--- src/rtl/instr_loader_pkg.sv ---
// Shared definitions for the instruction-memory loader: imem geometry, NOP fill
// value and loader FSM state codes.
package instr_loader_pkg;

  localparam int          IMEM_ADDR_W = 10;
  localparam logic [31:0] NOP_INSTR   = 32'h0000_0013;  // addi x0,x0,0

  typedef enum logic [2:0] {
    S_IDLE,
    S_HDR0,
    S_HDR1,
    S_DATA,
    S_FILL,
    S_DONE
  } state_t;

  // Byte address of imem word `idx` relative to `base`.
  function automatic logic [31:0] word_addr(input logic [31:0] base, input logic [31:0] idx);
    return base + (idx << 2);
  endfunction

endpackage

--- src/rtl/instr_loader_byte_packer.sv ---
// Assembles four consecutive stream bytes into a 32-bit little-endian word;
// word_valid pulses combinationally on the fourth byte.
module instr_loader_byte_packer (
  input  logic        clk,
  input  logic        rst_n,
  input  logic        clr,
  input  logic        in_valid,
  input  logic [7:0]  in_data,
  output logic        word_valid,
  output logic [31:0] word
);

  logic [1:0]  idx;
  logic [23:0] lo;

  // The fourth byte is never stored; it is spliced straight into the word.
  assign word       = {in_data, lo};
  assign word_valid = in_valid && (idx == 2'd3);

  always_ff @(posedge clk or negedge rst_n) begin
    if (!rst_n) begin
      idx <= '0;
      lo  <= '0;
    end else if (clr) begin
      idx <= '0;
    end else if (in_valid) begin
      idx <= idx + 2'd1;
      case (idx)
        2'd0:    lo[7:0]   <= in_data;
        2'd1:    lo[15:8]  <= in_data;
        2'd2:    lo[23:16] <= in_data;
        default: ;
      endcase
    end
  end

endmodule

--- src/rtl/instr_loader.sv ---
// Instruction-memory writer: parses a length-prefixed byte stream, writes the
// packed words to imem and optionally pads the remaining words with NOPs.
module instr_loader
  import instr_loader_pkg::*;
#(
  parameter int          ADDR_W     = IMEM_ADDR_W,
  parameter logic [31:0] START_ADDR = 32'h0,
  parameter bit          FILL_NOP   = 1'b1,
  parameter logic [31:0] NOP_WORD   = NOP_INSTR
) (
  input  logic        clk,
  input  logic        rst_n,
  input  logic        load_start,
  input  logic        in_valid,
  input  logic [7:0]  in_data,
  output logic        in_ready,
  output logic        we,
  output logic [31:0] waddr,
  output logic [31:0] wdata,
  output logic        busy,
  output logic        done,
  output logic        err
);

  localparam int          DEPTH    = 2 ** ADDR_W;
  localparam logic [31:0] DEPTH_32 = 32'(DEPTH);
  localparam logic [ADDR_W:0] LAST_IDX = (ADDR_W + 1)'(DEPTH - 1);

  state_t          state, state_nx;
  logic [15:0]     len;
  logic [ADDR_W:0] word_idx;
  logic [15:0]     hdr_len;
  logic [31:0]     cur_addr;
  logic            last_word, last_fill, fill_after;
  logic            pk_in, pk_valid;
  logic [31:0]     pk_word;
  logic            start, lat_lo, lat_hi, reject, wr_data, wr_fill, finish;

  assign in_ready   = (state == S_HDR0) || (state == S_HDR1) || (state == S_DATA);
  assign hdr_len    = {in_data, len[7:0]};
  assign cur_addr   = word_addr(START_ADDR, 32'(word_idx[ADDR_W-1:0]));
  assign last_word  = (32'(word_idx) + 32'd1) == 32'(len);
  assign last_fill  = (word_idx == LAST_IDX);
  assign fill_after = FILL_NOP && (32'(len) < DEPTH_32);
  assign pk_in      = in_valid && (state == S_DATA);

  instr_loader_byte_packer u_packer (
    .clk        (clk),
    .rst_n      (rst_n),
    .clr        (start),
    .in_valid   (pk_in),
    .in_data    (in_data),
    .word_valid (pk_valid),
    .word       (pk_word)
  );

  always_ff @(posedge clk or negedge rst_n) begin
    if (!rst_n) state <= S_IDLE;
    else        state <= state_nx;
  end

  always_comb begin
    state_nx = state;
    start    = 1'b0;
    lat_lo   = 1'b0;
    lat_hi   = 1'b0;
    reject   = 1'b0;
    wr_data  = 1'b0;
    wr_fill  = 1'b0;
    finish   = 1'b0;
    case (state)
      S_IDLE: if (load_start) begin
        start    = 1'b1;
        state_nx = S_HDR0;
      end
      S_HDR0: if (in_valid) begin
        lat_lo   = 1'b1;
        state_nx = S_HDR1;
      end
      S_HDR1: if (in_valid) begin
        lat_hi = 1'b1;
        if (32'(hdr_len) > DEPTH_32) begin
          reject   = 1'b1;
          state_nx = S_IDLE;
        end else if (hdr_len == 16'd0) begin
          state_nx = FILL_NOP ? S_FILL : S_DONE;
        end else begin
          state_nx = S_DATA;
        end
      end
      // Leaving DATA on the last byte lets the final data write and the first
      // NOP write land on consecutive cycles.
      S_DATA: if (pk_valid) begin
        wr_data = 1'b1;
        if (last_word) state_nx = fill_after ? S_FILL : S_DONE;
      end
      S_FILL: begin
        wr_fill = 1'b1;
        if (last_fill) state_nx = S_DONE;
      end
      S_DONE: begin
        finish   = 1'b1;
        state_nx = S_IDLE;
      end
      default: state_nx = S_IDLE;
    endcase
  end

  always_ff @(posedge clk or negedge rst_n) begin
    if (!rst_n) begin
      len      <= '0;
      word_idx <= '0;
      we       <= 1'b0;
      waddr    <= START_ADDR;
      wdata    <= '0;
      busy     <= 1'b0;
      done     <= 1'b0;
      err      <= 1'b0;
    end else begin
      we <= 1'b0;
      if (start) begin
        busy     <= 1'b1;
        done     <= 1'b0;
        err      <= 1'b0;
        len      <= '0;
        word_idx <= '0;
      end
      if (lat_lo) len[7:0]  <= in_data;
      if (lat_hi) len[15:8] <= in_data;
      if (reject) begin
        err  <= 1'b1;
        busy <= 1'b0;
      end
      if (wr_data || wr_fill) begin
        we       <= 1'b1;
        wdata    <= wr_data ? pk_word : NOP_WORD;
        waddr    <= cur_addr;
        word_idx <= word_idx + 1'b1;
      end
      // busy drops together with done, after the final write has been issued.
      if (finish) begin
        busy <= 1'b0;
        done <= 1'b1;
      end
    end
  end

endmodule

--- config.mk ---
export PLATFORM = asap7
export DESIGN_NAME = instr_loader
export DESIGN_NICKNAME = d
export VERILOG_FILES = /design/src/rtl/instr_loader_pkg.sv /design/src/rtl/instr_loader_byte_packer.sv /design/src/rtl/instr_loader.sv
export SDC_FILE = /design/constraint.sdc
export NUM_CORES = 1
export LEC_CHECK = 0
export BUFFER_PORTS_ARGS = -buffer_cell BUFx4_ASAP7_75t_R
export CAP_MARGIN = 20
export CORE_ASPECT_RATIO = 0.7
export CORE_UTILIZATION = 53
export CORNER = TC
export DETAILED_ROUTE_END_ITERATION = 16
export GPL_TIMING_DRIVEN = 0
export PLACE_DENSITY_LB_ADDON = 0.15
export SLEW_MARGIN = 25
export SYNTH_ARGS = -nofsm -noshare
export SYNTH_HDL_FRONTEND = slang
export SYNTH_SLANG_ARGS = --single-unit
--- constraint.sdc ---
# times in ps, capacitances in fF
create_clock -name clk -period 305 [get_ports clk]
set_input_delay 61 -clock clk [delete_from_list [all_inputs] [get_ports clk]]
set_output_delay 61 -clock clk [all_outputs]
set_load 10 [all_outputs]
* Yosys cells after proc, flatten, opt, wreduce, memory -nomap -nowiden *
Index checks and enable logic that the tools add are counted.

cells by class
  $add $sub $neg = 3
  magnitude comparators = 2
  eq/ne operators = 16
  mux-type cells = 37
  bitwise logic cells = 1
  reduce and logical (&&, ||, !) cells = 19

operator list
  cell                                                  count
  two-way mux 32 bit                                    1
  two-way mux 3 bit                                     8
  two-way mux 11 bit                                    2
  two-way mux 1 bit                                     20
  == test 12 x 16 -> 1 bit                              1
  > comparator 16 x 11 -> 1 bit, second input constant  1
  zero test 16 bit                                      1
  < comparator 16 x 11 -> 1 bit, second input constant  1
  two-way mux 16 bit                                    1
  two-way mux 8 bit                                     2
  one-hot mux 3 bit (5 select lines)                    1
  adder 11 x 1 -> 12 bit, second input constant         1
  inequality test 2 bit, second input constant          6
  nonzero test 2 bit                                    6
  adder 11 x 1 -> 11 bit, second input constant         1
  == test 11 x 10 -> 1 bit, second input constant       1
  AND reduction 3 bit                                   3
  == test 3 x 2 -> 1 bit, second input constant         2
  == test 3 bit, second input constant                  2
  AND reduction 6 bit                                   1
  == test 2 bit, second input constant                  2
  two-way mux 2 bit                                     2
  == test 3 x 1 -> 1 bit, second input constant         1
  zero test 3 bit                                       1
  7 further kinds                                       10

word-level totals
  bits in registers = 102
  input bits = 12
  output and inout bits = 69
  word-level logic and storage cells = 92

* Logic depth before layout (Yosys ltp) *
Gate-level depths: netlist of the first run.

  depth in word-level cells = 7
  depth in mapped cells = 9
  gate-level depth less buffers = 8

* Hierarchy *
From an unflattened synthesis of the first run, not the netlist that was laid out.

unflattened totals
  cell total of the unflattened synthesis = 542
  area total of the unflattened synthesis = 77.726 um2

modules (own cells, without submodules)
  module                    instances  cells each  area an instance (um2)  sequential area each (um2)
  instr_loader              1          412         58.787                  28.810
  instr_loader_byte_packer  1          130         18.939                  9.856

* Worst setup path before layout of the first run *
OpenSTA, ideal clock, no wires.

  kind = register -> register
  from = register state[0]
  to = register waddr[10]
  library setup time = 20.0 ps
  data arrival time = 328.1 ps
  data required time = 285.0 ps
  path slack = -43.2 ps
  stages on the path, launching flop included = 9
  path buffers = 2
  clock period less this slack = 348.2 ps
  cells stage by stage = DFFASRHQNx1 INVx1 AND5x1 NAND2x1 AND2x4 INVx1 BUFx2 BUFx2 OA21x2

on the way
  word-level cells in the longest chain between the ends = 6
  elaborated cells on any way between the ends = 8
  classes of those cells = eq/ne (2); mux (3); reduce/logical (3)

RTL lines
  what                      RTL line                                RTL
  start: declaration        instr_loader.sv:29                      state_t state, state_nx;
  start signal: assignment  instr_loader.sv:59                      else state <= state_nx;
  == test 3 x 2 -> 1 bit    instr_loader.sv:45, instr_loader.sv:71
  logical AND 1 bit         instr_loader.sv:45                      assign pk_in = in_valid && (state == S_DATA);
  logical AND 1 bit         instr_loader_byte_packer.sv:18          assign word_valid = in_valid && (idx == 2'd3);
  two-way mux 1 bit         instr_loader.sv:93                      S_DATA: if (pk_valid) begin
  two-way mux 1 bit         instr_loader.sv:71                      case (state)
  logical OR 1 bit (*)      instr_loader.sv:134                     if (wr_data || wr_fill) begin
  end signal: assignment    instr_loader.sv:137                     waddr <= cur_addr;
  end: declaration          instr_loader.sv:18                      output logic [31:0] waddr,

Mark *: on every way between the ends. The rest lies on a longest branch, timed or not.
A chain may end at the register's enable or synchronous reset.

* Final worst setup path of the first run *
  from = register word_idx[7]
  to = register state[1]

on the way
  word-level cells in the longest chain between the ends = 4
  elaborated cells on any way between the ends = 6
  classes of those cells = add/sub (1); eq/ne (4); reduce/logical (1)

RTL lines
  what                               RTL line             RTL
  start: declaration                 instr_loader.sv:31   logic [ADDR_W:0] word_idx;
  start signal: assignment           instr_loader.sv:138  word_idx <= word_idx + 1'b1;
  adder 11 x 1 -> 12 bit             instr_loader.sv:42   assign last_word = (32'(word_idx) + 32'd1) == 32'(len);
  == test 12 x 16 -> 1 bit           instr_loader.sv:42
  inequality test 2 bit (no line)    n/a
  AND reduction 6 bit (no line) (*)  n/a

Marks and branches as above.

==> flow_summary.ini, run 1 <==
[global_route]
grt_pass1_wl_mm = 2.68
track_usage = 0.101
grt_start_max_net_pins = 103
grt_pass1_vias = 5358
overflow = 0

[power]
total_power_uw = 2220
vdd.ir_drop.worst_v = 0.00609
leakage_uw = 0.0749
power.density_nw_per_um2 = 22400

[clocking]
cts_buffer_depth = 2
cts_max_level = 3
cts-root-buf = BUFx4
cts_tree = built
path_clk_slew_ps = 28
clock_latency_ps = 68
cts_sinks = 102
cts_buffers = 9

[routing]
drt-pass1-iter-count = 4
viasPerCell = 6.89
m2_length_um = 627
drt.antenna.violating_nets = 0
wl_per_cell_um = 1.93
drc = 0
vias = 5983
drt-initial-drc-count = 217
top_layer_used = M5
wl_m3_um = 757
drt_wl_total_mm = 1.68
wl_m4_um = 248

[critical_path]
setup.worst_path.class = reg -> reg
cp.arrival_ps = 401
slowest_delay_ps = 65
crit_chain = BUFx6f > OR5x1 > BUFx6f > OR3x2 > XNOR2x1 > OR5x1 > OR4x1 > OA211x2
worstSetupEndpointType = flip-flop
critPathRequiredTime_ps = 367
worst_setup_path_start_kind = flip-flop
critPathMaxFanout = 6
slowest_stage = DFFASRHQNx1

[placed_design]
place_congestion = 0.608
hpwl_mm = 1.17
place_ws_ps = -54.2
dpl_cell_area_um2 = 92.8
io_buffers = 57

[timing]
period_minus_slack_ps = 339
hold_ws_ps = 9.22
hold_viol = 0
max_slew_margin = 0.752
slew_violations = 0
grt_setup_unrepaired = yes
setup_viol = 3
clock_skew_ps = 4.96
tightestPinTransition_ps = 79.3
setup_slack_ps = -34.1
period_share = 1.11
max_freq_mhz = 2950

[synth]
yosys_register_bits = 102
yosys_most_used_dff = DFFASRHQNx1
yosys_warnings = 1
synth_cell_types = 34
async_flop_share = 1.00
avgSynthCellArea_um2 = 0.140
netlist_instances = 564
synth_seq_area_share = 0.488
netlist_area_um2 = 79.2

[finish]
diodes = 0
synthToLayoutAreaGrowth_pct = 25.4
finalNetCount = 803
fin_area_um2 = 99.3
layout-drive-gt1-share = 0.296
num-fill-cells = 742

[floorplanning]
rows = 37
die_area_um2 = 203
io-pin-count = 81
die_x_um = 16.6
core-area_um2 = 146
start_util = 0.544
die_h_um = 12.2

[status]
failed_checks = setup timing
status = finished with violations

[flow_run]
max_cap_violations = 0

[hold_path]
hold_class = in -> async
## per-stage QoR
| step | instances | TNS [ps] | utilization |
|---|---|---|---|
| after floorplan | 686 | -74.2 | - |
| after global placement | 817 | -847 | 0.637 |
| after detailed placement | 817 | -973 | 0.637 |
| after CTS | 858 | -85.3 | 0.669 |
| after global routing | 868 | -103 | 0.681 |
| final | 868 | -83.2 | 0.681 |
## synthesized netlist by cell type, drive strengths merged, types with 10 or more instances
master     number  area (um^2)
AND2           13         1.20
XNOR2          10         1.62
OA21           17         1.74
NAND2          15         1.31
BUF            53         4.05
OR3            43         3.78
AND3           26         2.27
AO21           60         5.25
OAI21          33         3.85
DFFASRHQN     102         38.7
AOI21          11         1.28
INV            83         3.63
NOR2           34         2.97
## placed cells by master, fill, tap and decap left out, types with 17 or more instances in the layout
cell type,n
DFFASRHQNx1,102
TIEHIx1,102
INVx1,79
BUFx4,65
AO21x1,60
BUFx2,42
OR3x1,40
BUFx3,38
NOR2x1,33
OAI21x1,33
AND3x1,26
TIELOx1,22
OA21x2,17
## final cells by class
cell class                 instances  area, um^2  share of cell area
clock inverter                     2       0.204             0.00206
inverter                          83        3.70              0.0373
multi-input combinational        324        33.4               0.337
buffer                            49        4.02              0.0405
timing repair buffer              98        10.3               0.104
tie                              124        5.42              0.0546
clock buffer                      12        1.37              0.0138
sequential                       102        38.7               0.390
tap                               74        2.16              0.0217
## path summary, 6_finish.rpt
path	from	to	cells past startpoint	slack [ps]
max	word_idx[7]$_DFFE_PN0P_	state[1]$_DFFE_PN0P_	8	-34
min	rst_n	wdata[1]$_DFFE_PN0P_	2	9
max reg2reg	word_idx[7]$_DFFE_PN0P_	state[1]$_DFFE_PN0P_	8	-34
min reg2reg	u_packer.lo[2]$_DFFE_PN0P_	wdata[2]$_DFFE_PN0P_	1	55
max in group asynchronous	rst_n	wdata[22]$_DFFE_PN0P_	3	220
min in group clk	in_data[2]	wdata[26]$_DFFE_PN0P_	2	26
## cells by family after synthesis
kind of cell,after synthesis,share of synthesized area
compound gates,145,0.192
xor+xnor,16,0.0326
buf+inv,136,0.0970
flops,102,0.488
other cells,2,0.00110
simple gates,163,0.189
## metal layers
| metal | up-vias | global-route usage |
|---|---|---|
| M6 | 0 | 0 |
| M1 | 2184 | - |
| M7 | - | 0 |
| M2 | 3205 | 0.258 |
| M3 | 542 | 0.181 |
| M5 | 0 | 0.0249 |
| M4 | 52 | 0.0382 |
## timing repair
item / in CTS / in global routing
setup endpoints to repair: 49 / 28
pin swaps: 6 / 10
cloned: 0 / 0
resized for setup: 13 / 9
hold buffers: 0 / 1
endpoints found under the hold margin: 0 / 14
setup buffers: 28 / 10
## flip-flops by register name, indices dropped and copies added, names as in the netlist, 2 cells and up
signal / cells
len: 16
word_idx: 11
wdata: 32
u_packer.lo: 24
waddr: 10
state: 3
u_packer.idx: 2
## critical path, delay by kind of cell, from the launching register on
| family | cells | cell delay, ps |
|---|---|---|
| compound gates | 1 | 33 |
| xor+xnor | 1 | 24 |
| simple gates | 4 | 162 |
| buf+inv | 2 | 48 |
| flops | 1 | 65 |
## power by group
part,switching (uW),internal (uW)
Sequential,121,608
Clock,127,85.3
Combinational,740,544
(Power assumes the default switching activity.)
==> run 2: changes to the inputs <==
--- a/config.mk
+++ b/config.mk
@@ -13,6 +13,7 @@
 export DETAILED_ROUTE_END_ITERATION = 16
 export GPL_TIMING_DRIVEN = 0
 export PLACE_DENSITY_LB_ADDON = 0.15
+export SETUP_SLACK_MARGIN = 30.0
 export SLEW_MARGIN = 25
 export SYNTH_ARGS = -nofsm -noshare
 export SYNTH_HDL_FRONTEND = slang
==> run 2 against run 1 <==
  * The run still ends with setup timing unresolved
  * Clock skew is 0.61 ps lower
  * Count of clock-buffer cells in the layout is 1 higher
  * Setup slack worse by 2.0 ps
  * Via count is 1.9% higher
  * Utilization is 3.5 points higher
  * Critical path depth is 1 higher
  * Largest cell class unchanged
  * Highest routed layer unchanged
==> flow_summary.ini, run 2 (synthesis results as in run 1) <==
[status]
status = finished with violations
failed_checks = setup timing

[global_route]
grt_pass1_vias = 5357
grt_pass1_wl_mm = 2.71
track_usage = 0.103
overflow = 0
grt_start_max_net_pins = 103

[timing]
setup_viol = 3
hold_viol = 0
slew_violations = 0
period_share = 1.12
grt_setup_unrepaired = yes
setup_slack_ps = -36.1
max_freq_mhz = 2930
tightestPinTransition_ps = 104
max_slew_margin = 0.675
finalSetupTns_ps = -96.7
clock_skew_ps = 4.36
period_minus_slack_ps = 341
hold_ws_ps = 15.2

[critical_path]
crit_chain = BUFx6f > OR5x1 > BUFx6f > BUFx4f > OR4x1 > NAND2x1 > OAI21x1 > OR3x1 > OA211x2
setup.worst_path.class = reg -> reg
critPathRequiredTime_ps = 367
crit_buf_inv = 3
worstSetupEndpointType = flip-flop
slowest_stage = DFFASRHQNx1
critical_path.top_delay_family = simple AND/OR/NAND/NOR gates
cp.arrival_ps = 403
cp_common_cell = BUFx6f
critPathMaxFanout = 7
worst_setup_path_start_kind = flip-flop
slowest_delay_ps = 65

[floorplanning]
core-area_um2 = 146
rows = 37
io-pin-count = 81
start_util = 0.544
die_h_um = 12.2
die_area_um2 = 203
die_x_um = 16.6

[finish]
largest_reg_flops = 32
regMostFlops = wdata
fin_area_um2 = 104
reg_top3 = wdata x32, u_packer.lo x24, len x16
synthToLayoutAreaGrowth_pct = 31.9
diodes = 0
finalNetCount = 823
layout-drive-gt1-share = 0.330
mostFrequentLayoutCells = 102 x DFFASRHQNx1, 102 x TIEHIx1, 79 x INVx1, 66 x BUFx4, 60 x AO21x1

[routing]
drc = 0
drt-pass1-iter-count = 4
drt-initial-drc-count = 122
vias = 6096
drt.antenna.violating_nets = 0
viasPerCell = 6.85
wl_per_cell_um = 1.96
drt_wl_total_mm = 1.75

[clocking]
path_clk_slew_ps = 29
cts_tree = built
cts_buffers = 9
cts_buffer_depth = 2
cts-root-buf = BUFx4
cts_sinks = 102
cts_max_level = 3
clock_latency_ps = 67

[hold_path]
hold_class = in -> async

[flow_run]
max_cap_violations = 0

[placed_design]
io_buffers = 57
dpl_cell_area_um2 = 93.5
hpwl_mm = 1.16
place_congestion = 0.613

[power]
leakage_uw = 0.0871
vdd.ir_drop.worst_v = 0.00640
power.density_nw_per_um2 = 22400
## run 2: changes by cell type in the layout (fill, tap and decap cells not counted), sizes merged
cell,delta
BUF,+21
INV,+1
## run 2: layout make-up
type / count / area, um^2
Tie cell: 124 / 5.42
Multi-Input combinational cell: 324 / 34.5
Fill cell: 706 / 41.2
Clock buffer: 13 / 1.47
Timing Repair Buffer: 114 / 12.4
Inverter: 83 / 3.75
Buffer: 53 / 5.77
Tap cell: 74 / 2.16
Sequential cell: 102 / 38.7
Clock inverter: 3 / 0.306
## run 2: timing repair
item	4_1_cts	5_1_grt
pin swaps	12	16
setup endpoints to repair	96	83
gates cloned	4	3
setup buffers	34	13
hold buffers	0	1
endpoints found under the hold margin	0	2
resized for setup	46	42
## run 2: path summary, 6_finish.rpt
check | to | slack [ps] | startpoint | depth (start not counted)
worst max-delay path | state[1]$_DFFE_PN0P_ | -36 | word_idx[7]$_DFFE_PN0P_ | 9
worst min-delay path | wdata[4]$_DFFE_PN0P_ | 15 | rst_n | 2
worst max register to register | state[1]$_DFFE_PN0P_ | -36 | word_idx[7]$_DFFE_PN0P_ | 9
worst min register to register | wdata[8]$_DFFE_PN0P_ | 55 | u_packer.lo[8]$_DFFE_PN0P_ | 1
max in group asynchronous | state[1]$_DFFE_PN0P_ | 197 | rst_n | 3
min in group clk | wdata[26]$_DFFE_PN0P_ | 27 | in_data[2] | 2
## run 2: power breakdown
part	internal (uW)	total, uW	leakage (uW)	switching, uW
sequential	608	738	0.0170	130
combinational	613	1370	0.0679	761
clock	93.3	228	0.00221	135
## run 2: metrics by stage
stage,total power (uW),instances,util,setup slack [ps]
after floorplan,1720,686,-,-30.6
final,2340,890,0.717,-36.1
after global placement,1950,817,0.642,-50.0
after global routing,2400,890,0.717,-41.0
after detailed placement,1960,817,0.642,-53.9
after CTS,2290,871,0.691,-35.0
## run 2: layer usage
layer	share of wire	track usage	wire length, um
M5	0.028	0.0263	49
M2	0.38	0.264	671
M7	0	0	0
M3	0.46	0.187	801
M4	0.13	0.0326	225
M6	0	0	0
==> run 3: changes to the inputs <==
--- a/config.mk
+++ b/config.mk
@@ -5,6 +5,7 @@
 export SDC_FILE = /design/constraint.sdc
 export NUM_CORES = 1
 export LEC_CHECK = 0
+export ABC_AREA = 1
 export BUFFER_PORTS_ARGS = -buffer_cell BUFx4_ASAP7_75t_R
 export CAP_MARGIN = 20
 export CORE_ASPECT_RATIO = 0.7
==> run 3 against run 2 <==
  * The run still ends with setup timing unresolved
  * Sequential share of layout area grew 0.80 points
  * Global-route usage shrank 0.37 points
  * Count of clock-buffer cells in the layout shrank 4
  * Critical path depth grew 4
  * First-iteration DRC count shrank 7.4%
  * Sequential cell count is the same
  * Final area shrank 2.1%
  * Via count shrank 5.1%
  * Clock skew grew 1.7 ps
  * Cell count shrank 2.9%
  * Non-clock buffer count shrank 23
  * Largest cell class unchanged
==> flow_summary.ini, run 3 <==
[flow_run]
max_cap_violations = 0

[synth]
yosys_most_used_dff = DFFASRHQNx1
synth.most_common_cell = INVx1
yosys_register_bits = 102
synth_top_cell_by_area = DFFASRHQNx1
synth.area.top_cells = DFFASRHQNx1 49%, AO32x1 6.8%, NOR2x1 6.6%
synth_top_cells_by_count = 112 x INVx1, 102 x DFFASRHQNx1, 59 x NOR2x1, 46 x AO32x1, 41 x AO21x1
yosys_warnings = 1
synth_seq_area_share = 0.492
synth_cell_types = 34
synth-simple-area-share = 0.186
netlist_area_um2 = 78.6
synth-adder-area-share = 0
synth_compound_area_frac = 0.190
synth_xor_area_frac = 0.0169
synth_top_area_share = 0.492
synth_comb_area_leader = compound AO/OA/AOI/OAI gates
async_flop_share = 1.00
netlist_instances = 553
avgSynthCellArea_um2 = 0.142

[power]
vdd.ir_drop.worst_v = 0.00532
combPwrFrac = 0.527
sw_frac_of_total = 0.452
p_sw_uw = 756
leakage_uw = 0.0854
power.density_nw_per_um2 = 16400
p_clk_frac = 0.134
power_frac_seq = 0.339
intPower_uw = 916

[placed_design]
hpwl_mm = 1.14
dp.cells = 807
dpl_cell_area_um2 = 92.5
place_congestion = 0.585
io_buffers = 58
place_ws_ps = -30.9

[routing]
drt_wl_total_mm = 1.66
drt-initial-drc-count = 113
drc = 0
drt.antenna.violating_nets = 0
wl_per_cell_um = 1.92
viasPerCell = 6.69
vias = 5784
drt-pass1-iter-count = 3

[clocking]
cts_max_level = 3
path_clk_slew_ps = 33
cts_tree = built
clock_latency_ps = 70
cts-root-buf = BUFx4
cts_sinks = 102
cts_buffers = 9
cts_buffer_depth = 2

[finish]
regMostFlops = wdata
finalNetCount = 797
reg_top3 = wdata x32, u_packer.lo x24, len x16
synthToLayoutAreaGrowth_pct = 30.0
mostFrequentLayoutCells = 108 x INVx1, 102 x DFFASRHQNx1, 102 x TIEHIx1, 66 x BUFx4
layout_commonest_cell = INVx1
layout-drive-gt1-share = 0.287
fin_cells = 864
fin_area_um2 = 102
diodes = 0
largest_reg_flops = 32

[timing]
grt_setup_unrepaired = yes
clock_skew_ps = 6.04
finalSetupTns_ps = -66.4
slew_violations = 0
setup_viol = 3
max_freq_mhz = 3030
period_minus_slack_ps = 330
hold_viol = 0
tightestPinTransition_ps = 108
setup_slack_ps = -25.3
period_share = 1.08
max_slew_margin = 0.664

[critical_path]
r2r_end = state[1]$_DFFE_PN0P_
crit_buf_inv = 2
setup.worst_path.class = reg -> reg
crit_chain = BUFx6f > NOR2x2 > NAND2x2 > BUFx3 > NOR2x1 > OAI21x1 > NAND2x1 > NOR2x1 > NAND2x1 > NOR3x1 > AOI21x1 > OAI21x1 > NAND2x2
slowest_stage = DFFASRHQNx1
worst_setup_path_start_kind = flip-flop
critPathRequiredTime_ps = 355
critical_path.top_delay_family = simple AND/OR/NAND/NOR gates
cp.depth = 13
reg2reg_from = word_idx[1]$_DFFE_PN0P_
rr_worst_depth = 13
slowest_delay_ps = 66
worstSetupEndpointType = flip-flop
regToRegSetupSlack_ps = -25
critPathMaxFanout = 7
cp.arrival_ps = 381

[global_route]
track_usage = 0.0992
grt_start_max_net_pins = 103
grt_pass1_vias = 5206
grt_pass1_wl_mm = 2.60
overflow = 0

[floorplanning]
io-pin-count = 81
die_h_um = 12.2
rows = 37
start_util = 0.542
die_area_um2 = 202
die_x_um = 16.6
core-area_um2 = 145

[status]
status = finished with violations
failed_checks = setup timing

[hold_path]
hold_class = in -> async
-- run 3: cell count changes in the layout (fill, tap and decap cells not counted), sizes merged, moves of 14 or more --
cell and change:
AO21 -19, AO32 +42, BUF -27, INV +39, NAND2 +15, NOR2 +33, OA21 -14, OAI21 -15
OR3 -43
-- run 3: worst max-delay path by stage --
stage	start	to	slack, ps
after global routing	word_idx[1]$_DFFE_PN0P_	state[1]$_DFFE_PN0P_	-37
after detailed placement	state[1]$_DFFE_PN0P_	state[0]$_DFFE_PN0P_	-31
final	word_idx[1]$_DFFE_PN0P_	state[1]$_DFFE_PN0P_	-25
after floorplan	state[1]$_DFFE_PN0P_	state[0]$_DFFE_PN0P_	-0.6
after global placement	state[1]$_DFFE_PN0P_	state[0]$_DFFE_PN0P_	-25
after CTS	word_idx[1]$_DFFE_PN0P_	state[1]$_DFFE_PN0P_	-22
-- run 3: worst reg2reg max path, stage delays in order (launching register included) --
cell and delay, ps:
DFFASRHQNx1 66, BUFx6f 23, NOR2x2 29, NAND2x2 28, BUFx3 27, NOR2x1 11, OAI21x1 11, NAND2x1 17
NOR2x1 15, NAND2x1 17, NOR3x1 16, AOI21x1 20, OAI21x1 17, NAND2x2 12
-- run 3: logic make-up after synthesis --
group                     after synthesis
buffers and inverters                 165
DFF                                   102
xor gates and xnor gates                8
and+or+nand+nor                       141
AOI/OAI and AO/OA                     135
other                                   2
-- run 3: cell type report --
class	count	area, um^2
fillers	725	42.9
flip-flops and latches	102	38.7
multi-input cells	284	32.3
repair buffers	99	11.1
inverters	120	5.53
tie cells	124	5.42
plain buffers	45	4.86
well taps	74	2.16
clock inverters	7	1.22
clock buffers	9	0.919
-- run 3: per-stage QoR --
stage	utilization	hold slack (ps)	total power, uW
after global placement	0.637	55.9	1350
after detailed placement	0.637	56.4	1360
after global routing	0.704	13.1	1730
after floorplan	-	39.8	1220
after CTS	0.682	21.0	1640
final	0.704	14.2	1670
-- run 3: power groups by stage --
stage	sequential, uW	combinational, uW	clock, uW
floorplan	569	649	0
detailed placement	580	785	0
global route	574	914	238
global placement	578	777	0
CTS	567	852	225
finish	567	881	224
-- run 3: routing by layer --
layer | track usage | routed length (um) | vias up
M3 | 0.191 | 789 | 456
M4 | 0.0368 | 237 | 52
M1 | - | - | 2106
M5 | 0.0157 | 34 | 0
M2 | 0.245 | 602 | 3170
M7 | 0 | 0 | -
M6 | 0 | 0 | 0
-- run 3: repair_timing --
item	4_1_cts	5_1_grt
endpoints found under the setup margin	83	82
resized for setup	43	33
hold endpoints to repair	0	5
hold buffers	0	1
pin swaps	18	15
setup buffers	23	7
cloned	5	3
